[src/rtl/ara_th_pkg.sv]
// Shared widths, memory map and types for the Ara test harness.
package ara_th_pkg;

    localparam int unsigned DefNrLanes      = 4;
    localparam int unsigned DefNrClusters   = 1;
    localparam int unsigned DefAxiAddrWidth = 64;
    localparam int unsigned DefAxiDataWidth = 32 * DefNrLanes * DefNrClusters;

    typedef logic [DefAxiAddrWidth-1:0] addr_t;
    typedef logic [DefAxiDataWidth-1:0] data_t;

    localparam addr_t DRAMAddrBase = 64'h8000_0000;
    localparam addr_t DRAMLength   = 64'h4000_0000;

endpackage

[src/rtl/ara_th_if.sv]
// Status bundle from the SoC into the harness: tohost exit word, the
// hardware-counter enable and the CVA6 events that feed the counters.
interface ara_th_if;

    logic [63:0] exit_word;
    logic [0:0]  hw_cnt_en;
    logic        dcache_stall;
    logic        icache_stall;
    logic        sb_full;

    modport soc     (output exit_word, hw_cnt_en, dcache_stall, icache_stall, sb_full);
    modport harness (input  exit_word, hw_cnt_en, dcache_stall, icache_stall, sb_full);

endinterface

[src/rtl/ara_soc.sv]
// Behavioural SoC model for harness builds without the full Ara sources.
// It runs a fixed program profile: counters enabled for cycles [10,50),
// synthetic cache/scoreboard events inside that window, then a passing
// tohost write once the response delay has elapsed.
module ara_soc #(
    parameter int unsigned AxiRespDelay = 200
) (
    input  logic     clk_i,
    input  logic     rst_ni,
    ara_th_if.soc    status
);

    // tohost lands a little after the loop; AxiRespDelay is in ps.
    localparam logic [7:0] ExitCycle = 8'(60 + AxiRespDelay / 100);

    logic [7:0]  cyc_q;
    logic [63:0] exit_o;
    logic [0:0]  hw_cnt_en_o;

    // Free-running program cycle count, saturating once the program ends.
    always_ff @(posedge clk_i) begin
        if (!rst_ni)              cyc_q <= '0;
        else if (cyc_q != 8'hff)  cyc_q <= cyc_q + 8'd1;
    end

    assign hw_cnt_en_o         = (cyc_q >= 8'd10 && cyc_q < 8'd50) ? 1'b1 : 1'b0;
    assign exit_o              = (cyc_q >= ExitCycle) ? 64'h1 : 64'h0;
    assign status.exit_word    = exit_o;
    assign status.hw_cnt_en    = hw_cnt_en_o;
    assign status.dcache_stall = hw_cnt_en_o[0] && (cyc_q[2:0] == 3'd0);
    assign status.icache_stall = hw_cnt_en_o[0] && (cyc_q[3:0] == 4'd1);
    assign status.sb_full      = hw_cnt_en_o[0] && (cyc_q[4:0] == 5'd20);

endmodule

[src/rtl/ara_th_perf_cnt.sv]
// One 64-bit gated event counter. A rising enable restarts the count, a
// falling enable copies the count into the result buffer.
module ara_th_perf_cnt (
    input  logic        clk_i,
    input  logic        rst_i,
    input  logic        en_i,
    input  logic        event_i,
    output logic [63:0] buf_o
);

    logic        en_q;
    logic [63:0] cnt_q;
    logic [63:0] buf_q;

    // Enable edge detection drives restart / accumulate / publish.
    always_ff @(posedge clk_i) begin
        if (rst_i) begin
            en_q  <= 1'b0;
            cnt_q <= '0;
            buf_q <= '0;
        end else begin
            en_q <= en_i;
            unique case ({en_i, en_q})
                2'b10:   cnt_q <= {63'd0, event_i};
                2'b11:   cnt_q <= cnt_q + {63'd0, event_i};
                2'b01:   buf_q <= cnt_q;
                default: ;
            endcase
        end
    end

    assign buf_o = buf_q;

endmodule

[src/rtl/ara_test_harness.sv]
// Simulation top: wraps the SoC, adapts reset, latches the first exit
// word and collects four gated performance counters.
module ara_test_harness
    import ara_th_pkg::*;
#(
    parameter int unsigned NrLanes             = DefNrLanes,
    parameter int unsigned NrClusters          = DefNrClusters,
    parameter int unsigned AxiAddrWidth        = DefAxiAddrWidth,
    parameter int unsigned ClusterAxiDataWidth = 32 * NrLanes,
    parameter int unsigned AxiDataWidth        = 32 * NrLanes * NrClusters,
    parameter int unsigned AxiRespDelay        = 200
) (
    input  logic        clk_i,
    input  logic        rst_i,
    output logic [63:0] exit_o
);

    if (ClusterAxiDataWidth != 32 * NrLanes) begin : g_chk_cw
        $fatal(1, "ClusterAxiDataWidth must equal 32*NrLanes");
    end
    if (AxiDataWidth != ClusterAxiDataWidth * NrClusters) begin : g_chk_dw
        $fatal(1, "AxiDataWidth must equal ClusterAxiDataWidth*NrClusters");
    end
    if (NrLanes < 2 || NrLanes > 16 || (NrLanes & (NrLanes - 1)) != 0) begin : g_chk_lanes
        $fatal(1, "NrLanes must be a power of two in 2..16");
    end
    if (NrClusters < 1) begin : g_chk_cl
        $fatal(1, "NrClusters must be at least 1");
    end
    if (AxiAddrWidth < 32) begin : g_chk_aw
        $fatal(1, "AxiAddrWidth too narrow for the DRAM map");
    end

    ara_th_if soc_if ();

    ara_soc #(
        .AxiRespDelay (AxiRespDelay)
    ) i_ara_soc (
        .clk_i  (clk_i),
        .rst_ni (~rst_i),
        .status (soc_if.soc)
    );

    logic [63:0] exit_q;
    logic [63:0] runtime_buf_q;
    logic [63:0] dcache_stall_buf_q;
    logic [63:0] icache_stall_buf_q;
    logic [63:0] sb_full_buf_q;
    logic        en;

    assign en = soc_if.hw_cnt_en[0];

    // First exit word with bit 0 set is kept until reset.
    always_ff @(posedge clk_i) begin
        if (rst_i)                                   exit_q <= '0;
        else if (!exit_q[0] && soc_if.exit_word[0])  exit_q <= soc_if.exit_word;
    end

    assign exit_o = exit_q;

    ara_th_perf_cnt i_runtime_cnt (
        .clk_i (clk_i), .rst_i (rst_i), .en_i (en),
        .event_i (1'b1), .buf_o (runtime_buf_q)
    );
    ara_th_perf_cnt i_dcache_cnt (
        .clk_i (clk_i), .rst_i (rst_i), .en_i (en),
        .event_i (soc_if.dcache_stall), .buf_o (dcache_stall_buf_q)
    );
    ara_th_perf_cnt i_icache_cnt (
        .clk_i (clk_i), .rst_i (rst_i), .en_i (en),
        .event_i (soc_if.icache_stall), .buf_o (icache_stall_buf_q)
    );
    ara_th_perf_cnt i_sb_full_cnt (
        .clk_i (clk_i), .rst_i (rst_i), .en_i (en),
        .event_i (soc_if.sb_full), .buf_o (sb_full_buf_q)
    );

endmodule

[config.mk]
export PLATFORM = asap7
export DESIGN_NAME = ara_test_harness
export DESIGN_NICKNAME = d
export VERILOG_FILES = /design/src/rtl/ara_th_pkg.sv /design/src/rtl/ara_th_if.sv /design/src/rtl/ara_soc.sv /design/src/rtl/ara_th_perf_cnt.sv /design/src/rtl/ara_test_harness.sv
export SDC_FILE = /design/constraint.sdc
export NUM_CORES = 1
export LEC_CHECK = 0
export ABC_AREA = 0
export ABC_CLOCK_PERIOD_IN_PS = 137
export BUFFER_PORTS_ARGS = -buffer_cell BUFx3_ASAP7_75t_R
export CORE_MARGIN = 2.5
export CORE_UTILIZATION = 37
export CORNER = BC
export CTS_CLUSTER_DIAMETER = 20
export DETAILED_ROUTE_END_ITERATION = 12
export GPL_ROUTABILITY_DRIVEN = 0
export PLACE_DENSITY = 0.75
export SYNTH_ARGS = -nofsm -noshare
export SYNTH_HDL_FRONTEND = slang
export SYNTH_SLANG_ARGS = --single-unit
[constraint.sdc]
# times in ps, capacitances in fF
create_clock -name clk_i -period 137 [get_ports clk_i]
set_input_delay 6.85 -clock clk_i [delete_from_list [all_inputs] [get_ports clk_i]]
set_output_delay 6.85 -clock clk_i [all_outputs]
set_load 2 [all_outputs]
==> Yosys cells after proc, flatten, opt, wreduce, memory -nomap -nowiden <==
Index checks and enable logic that the tools add are counted.
{ "totals": {"word_cells": 8, "ff_bits": 72} }
{ "op_classes": {"add_sub_neg": 1, "n_reduce_logical": 2, "muxes": 1, "magnitude_cmp": 1, "n_eq_ne": 1} }
{ "ops": {"columns": ["operator", "count"], "rows": [
  ["adder 8 x 1 -> 8 bit (second input constant)", 1],
  [">= comparator 8 x 6 -> 1 bit (second input constant)", 1],
  ["inequality test 8 bit (second input constant)", 1],
  ["logical AND 1 bit", 1],
  ["zero test 1 bit", 1],
  ["two-way mux 1 bit", 1]
]} }

==> Depth between registers and ports, before layout <==
Gate-level depths: netlist of run 1.
{ "logic_depth": {"word_depth": 3, "mapped_depth": 4, "ltp_nobuf": 3} }

==> Modules after synthesis <==
Synthesis of run 1 repeated with hierarchy kept, for this count alone.
{ "unflattened": {"cells_unflattened": 475, "hier_area_um2": 56.818} }
{ "by_module_without_submodules": {"columns": ["module", "n_inst", "seq_area_each_um2", "cells_each", "area_each_um2"], "rows": [
  ["ara_test_harness", 1, 18.662, 354, 44.950],
  ["ara_soc", 1, 2.333, 121, 11.868]
]} }

==> Worst setup path before layout of run 1 <==
Ideal clock, no wire load.
{ "synth_path": {"path_kind": "flip-flop to flip-flop", "from": "reg i_ara_soc.cyc_q[1]", "to": "reg i_ara_soc.cyc_q[5]", "synth_period_minus_slack_ps": 141.5, "t_required_ps": 126.9, "stages_incl_launch_ff": 5, "slack_ps": -4.5, "t_arrival_ps": 131.4, "setup_time_ps": 10.1, "cell_sequence": "DFFHQNx1 -> OR4x1 -> BUFx6f -> OR3x1 -> OA211x2"} }
{ "synth_between": {"elab_chain_cells": 1} }
{ "synth_lines": {"columns": ["item", "line", "text"], "rows": [
  ["start: declaration", "ara_soc.sv:16", "logic [7:0] cyc_q;"],
  ["start signal: assignment", "ara_soc.sv:23", "else if (cyc_q != 8'hff) cyc_q <= cyc_q + 8'd1;"],
  ["adder 8 x 1 -> 8 bit or inequality test 8 bit (tied branches)", "ara_soc.sv:23", null]
]} }
Parallel ways exist; a longest one is shown, timed or not.
A chain may end at the register's enable or synchronous reset.

==> Final worst setup path of run 1 <==
{ "layout_path": {"from": "reg i_ara_soc.cyc_q[3]", "to": "reg i_ara_soc.cyc_q[6]"} }
The elaborated chain is that of the path after synthesis.

==> out/metrics.cfg, run 1 <==
[synth]
synth-simple-area-share_pct=17.4
syn_inst=107
synth_comb_area_leader=buffers and inverters
synth_xor_area_share_pct=0
yosys.area_share.adder_pct=0
synth_compound_area_share_pct=9.60
ys.warnings.count=1
synth-seq-cells=9
synth_area_um2=10.5
avgSynthCellArea_um2=0.0980
synth.distinct_cells=20
ys_seq_area_share_pct=25.0

[power_and_ir_drop]
swShare_pct=33.1
p_leak_nw=5.28
power.internal_w=0.000149
ir_drop_mv=7.08
pwr-share-comb_pct=20.6
p_sw_w=0.0000736
power.density_nw_per_um2=20500
p_seq_share_pct=46.4
clkPwrFrac_pct=33.0
total_power_w=0.000222

[clocking]
cts_buffers=3
path_clk_slew_ps=13
htree_num_levels=1
root_buffer=BUFx2
cts_hold_buf=2
cts_tree=done
cts_setup_buffers=0
cts.sinks=9
clockBufferDepth=2
post_cts_resized=0
clkLatencyLatePin_ps=29

[placement]
place_ws_ps=2.22
portBuffers=2
hpwl_um=257

[routing]
m4_wirelength_um=63
ant_nets=0
wire_per_inst_um=1.75
via_per_inst=4.06
wl_m3_um=101
drt-m2-wl_um=82
route.detailed.drc=0
vias=637
drt_first_pass_iters=2
drt_wl_total_um=275
drtIter0Drc=18

[sta]
final-max-slew-violation-count=0
finalSetupTns_ps=0
fin_ws_ps=3.11
holdWs_ps=5.05
setup_viol=0
fin_skew_ps=1.49
min_period_ps=134
hold_viol=0
slew_headroom_pct=89.6
max_freq_ghz=7.47
worst_slew_pin_slew_ps=33.2
grt_setup_unrepaired=false
finalCritPeriodShare_pct=97.7

[global_routing]
use_m3_pct=4.96
grt_max_degree=7
grt_util_m2_pct=4.15
grt_remaining_overflow=0
grtUsagem4_pct=4.81
grtUsageTotal_pct=3.07
grt_pass1_wl_um=397
grt_pass1_vias=654
busiest_layer=M3

[cells_and_area]
final_cell_mix=TIELOx1, BUFx3, DFFHQNx1, BUFx2
drive_gt1_share_pct=20.7
final_common_cell=TIELOx1
fin_util_pct=42.6
area_growth_pct=3.34
final_nets=124
fillers=159
num_antenna_cells=0

[critical_path]
critPathCaptureType=flip-flop
startpoint_type=flip-flop
cp.required_ps=163
path_class=flip-flop to flip-flop
cp_max_fo=5
arrival_ps=160

[outcome]
outcome=completed

[min_path]
hold_class=primary input to flip-flop

[floorplan]
start_util_pct=41.2
die_x_um=10.3
core_area_um2=25.5
num_rows=18
die_h_um=10.3
dieArea_um2=107
pin_count=66

[flow_run]
cap_violations=0

worst max-delay path: stages, from the launching register on:
cell and delay [ps]:
DFFHQNx1 38, OR4x1 33, BUFx3 20, OR4x1 26
AND3x1 13
sequential cells by signal, summed over array words and instances, names as in the netlist:
| register | cells |
|---|---|
| exit_o | 1 |
| i_ara_soc.cyc_q | 8 |
cell usage after synthesis:
| library cell | instances | area share, % |
|---|---|---|
| AOI21x1 | 2 | 2.2 |
| OAI21x1 | 1 | 1.1 |
| AND3x1 | 1 | 0.83 |
| NAND2x1 | 3 | 2.5 |
| OA211x2 | 4 | 4.5 |
| OR5x1 | 1 | 1.1 |
| OA21x2 | 1 | 0.97 |
| OR3x4 | 1 | 1.3 |
| OR2x4 | 1 | 1.1 |
| AO21x1 | 1 | 0.83 |
| BUFx2 | 64 | 45 |
| OR4x1 | 3 | 2.9 |
| TIELOx1 | 1 | 0.42 |
| NOR2x1 | 4 | 3.3 |
| OR2x2 | 1 | 0.83 |
| INVx1 | 4 | 1.7 |
| AND4x1 | 1 | 0.97 |
| DFFHQNx1 | 9 | 25 |
| OR3x1 | 3 | 2.5 |
| BUFx6f | 1 | 1.4 |
per-stage QoR:
| step | instance area (um^2) | cells |
|---|---|---|
| after floorplan | 13.2 | 169 |
| after global placement | 10.4 | 151 |
| after detailed placement | 10.4 | 151 |
| after CTS | 10.8 | 157 |
| after global routing | 10.8 | 157 |
| final | 10.8 | 157 |
power groups by stage:
stage | Clock [W] | Sequential, W | Combinational (W)
after CTS | 0.0000747 | 0.000103 | 0.0000417
after detailed placement | 0 | 0.000106 | 0.0000404
after global placement | 0 | 0.000106 | 0.0000403
after floorplan | 0 | 0.000108 | 0.0000721
after global routing | 0.0000775 | 0.000103 | 0.0000502
final | 0.0000734 | 0.000103 | 0.0000457
kinds of logic (layout without fill, tap and decap cells):
| group | count (synthesis) | in the layout |
|---|---|---|
| flops | 9 | 9 |
| simple gates | 19 | 19 |
| other cells | 1 | 63 |
| buf+inv | 69 | 21 |
| compound gates | 9 | 9 |
area by class of cell:
cell class / count / area [um^2] / area share [%]
Inverter: 4 / 0.175 / 1.62
Multi-Input combinational cell: 28 / 2.83 / 26.1
Sequential cell: 9 / 2.62 / 24.2
Tie cell: 63 / 2.76 / 25.4
Timing Repair Buffer: 13 / 1.11 / 10.2
Tap cell: 36 / 1.05 / 9.69
Clock buffer: 4 / 0.292 / 2.69
routing by layer:
layer / vias up / part of all wire, %
M7: - / 0
M6: 0 / 0
M5: 0 / 9.8
M4: 30 / 23
M3: 74 / 37
M2: 289 / 30
M1: 244 / -
path summary, 6_finish.rpt:
kind,start,endpoint,slack (ps),cells past startpoint
setup / recovery,i_ara_soc.cyc_q[3]$_SDFFE_PP0P_,i_ara_soc.cyc_q[6]$_SDFFE_PP0P_,3,4
hold / removal,rst_i,i_ara_soc.cyc_q[4]$_SDFFE_PP0P_,5,4
setup reg to reg,i_ara_soc.cyc_q[3]$_SDFFE_PP0P_,i_ara_soc.cyc_q[6]$_SDFFE_PP0P_,3,4
hold reg to reg,i_ara_soc.cyc_q[7]$_SDFFE_PP0P_,i_ara_soc.cyc_q[7]$_SDFFE_PP0P_,54,2
Power figures use the tool's default switching activity.
==> run 2, diff against run 1 <==
--- a/config.mk
+++ b/config.mk
@@ -15,5 +15,5 @@
 export DETAILED_ROUTE_END_ITERATION = 12
 export GPL_ROUTABILITY_DRIVEN = 0
-export PLACE_DENSITY = 0.75
+export PLACE_DENSITY = 0.87
 export SYNTH_ARGS = -nofsm -noshare
 export SYNTH_HDL_FRONTEND = slang
==> constraint.sdc (replaced) <==
# times in ps, capacitances in fF
create_clock -name clk_i -period 137 [get_ports clk_i]
set_input_delay 20.55 -clock clk_i [delete_from_list [all_inputs] [get_ports clk_i]]
set_output_delay 20.55 -clock clk_i [all_outputs]
set_load 2 [all_outputs]
==> run 2 against run 1 <==
Compared with the run above: clock-buffer cell count stayed put; first-iteration DRC count fell by 100%; non-clock buffer count shrank 1; sequential share of layout area rose by 0.16 points.
==> out/metrics.cfg, run 2 (synthesized netlist as in run 1, its figures left out) <==
[global_routing]
grt_pass1_vias=667
grt_pass1_wl_um=410
grt_remaining_overflow=0
grtUsageTotal_pct=3.22
grt_max_degree=7

[routing]
via_per_inst=4.19
wl_m3_um=99
drt_first_pass_iters=1
drtIter0Drc=0
ant_nets=0
top_layer_used=M5
vias=653
wire_per_inst_um=1.85
drt_wl_total_um=288
drt-m2-wl_um=84
route.detailed.drc=0
m4_wirelength_um=62

[critical_path]
path_class=flip-flop to flip-flop
worst_path_largest_cell_delay_ps=39
cp.required_ps=157
crit_chain=OR4x1 > BUFx3 > OR3x1 > AOI21x1
timing.rr.end=i_ara_soc.cyc_q[7]$_SDFFE_PP0P_
ff2ff_path_depth=4
startpoint_type=flip-flop
cp_max_fo=5
reg2reg_slack_ps=4
critPathCaptureType=flip-flop
arrival_ps=153
timing.rr.start=i_ara_soc.cyc_q[3]$_SDFFE_PP0P_
critPathSlowestCell=DFFHQNx1

[floorplan]
dieArea_um2=107
core_area_um2=25.5
pin_count=66
die_h_um=10.3
start_util_pct=41.2
die_x_um=10.3
num_rows=18

[cells_and_area]
largest-register=i_ara_soc.cyc_q
num_antenna_cells=0
design_area_um2=10.8
largest_reg_flops=8
drive_gt1_share_pct=20.0
final_cell_mix=TIELOx1, BUFx3, DFFHQNx1, BUFx2
fin_cells=156
final_nets=123
final_common_cell=TIELOx1
area_growth_pct=2.64

[clocking]
htree_num_levels=1
cts_buffers=3
cts_tree=done
clkLatencyLatePin_ps=29
post_cts_resized=0
root_buffer=BUFx2
clockBufferDepth=2
cts_setup_buffers=0
cts.sinks=9
path_clk_slew_ps=14

[power_and_ir_drop]
p_leak_nw=5.29
ir_drop_mv=8.56
power.density_nw_per_um2=20700

[min_path]
holdCritStartpoint=rst_i
hold_class=primary input to flip-flop
hold_end=i_ara_soc.cyc_q[7]$_SDFFE_PP0P_
min_path_cells=3

[sta]
slew_headroom_pct=89.1
hold_viol=0
finalCritPeriodShare_pct=96.7
setup_viol=0
min_period_ps=133
fin_ws_ps=4.47
finalSetupTns_ps=0
max_freq_ghz=7.55
fin_skew_ps=1.53
final-max-slew-violation-count=0
grt_setup_unrepaired=false
worst_slew_pin_slew_ps=35.0

[placement]
placedCellCount=151
place_ws_ps=1.94
place_area_um2=10.4
hpwl_um=262
portBuffers=2

[flow_run]
cap_violations=0

[outcome]
outcome=completed

run 2: cell types whose count changed in the layout (fill, tap and decap cells not counted):
cell | previous run | this run
BUFx2 | 6 | 5
run 2: worst max-delay path by stage:
stage               cells past startpoint                               to  slack [ps]                       startpoint
floorplan                               4  i_ara_soc.cyc_q[5]$_SDFFE_PP0P_          -5  i_ara_soc.cyc_q[1]$_SDFFE_PP0P_
global placement                        4  i_ara_soc.cyc_q[5]$_SDFFE_PP0P_           4  i_ara_soc.cyc_q[3]$_SDFFE_PP0P_
detailed placement                      4  i_ara_soc.cyc_q[5]$_SDFFE_PP0P_           2  i_ara_soc.cyc_q[3]$_SDFFE_PP0P_
CTS                                     4  i_ara_soc.cyc_q[6]$_SDFFE_PP0P_           5  i_ara_soc.cyc_q[3]$_SDFFE_PP0P_
global route                            4  i_ara_soc.cyc_q[6]$_SDFFE_PP0P_           1  i_ara_soc.cyc_q[2]$_SDFFE_PP0P_
finish                                  4  i_ara_soc.cyc_q[7]$_SDFFE_PP0P_           4  i_ara_soc.cyc_q[3]$_SDFFE_PP0P_
run 2: layout make-up:
type | count | area [um^2]
flip-flops and latches | 9 | 2.62
clock buffers | 4 | 0.292
fillers | 143 | 14.7
multi-input cells | 28 | 2.83
inverters | 4 | 0.175
repair buffers | 12 | 1.04
tie cells | 63 | 2.76
well taps | 36 | 1.05
run 2: timing repair:
item | CTS | global route
endpoints found under the hold margin | 1 | 0
setup endpoints to repair | 0 | 0
hold buffers | 1 | 0
run 2: where the power goes:
part / switching [W] / internal [W] / total [W]
Clock: 0.0000359 / 0.0000386 / 0.0000746
Sequential: 0.00000141 / 0.000102 / 0.000103
Combinational: 0.0000374 / 0.00000776 / 0.0000452
Total: 0.0000748 / 0.000148 / 0.000223
run 2: per-stage QoR:
stage	hold slack (ps)	utilization (%)	power [W]
after floorplan	15.3	-	0.000180
after global placement	29.8	40.8	0.000147
after detailed placement	30.2	40.8	0.000147
after CTS	9.68	42.3	0.000219
after global routing	9.81	42.3	0.000232
final	10.5	42.3	0.000223
run 2: layer usage:
layer | global-route usage (%) | vias to the layer above
M2 | 4.50 | 305
M6 | 0 | 0
M7 | 0 | -
M3 | 4.84 | 73
M1 | - | 242
M5 | 3.07 | 0
M4 | 4.03 | 33
run 2: worst max-delay path, delay by kind of cell, from the launching register on:
family                 cells  cell delay (ps)
buffers and inverters      1               19
flip-flops                 1               39
AO/OA/AOI/OAI              1                9
AND/OR/NAND/NOR            2               56
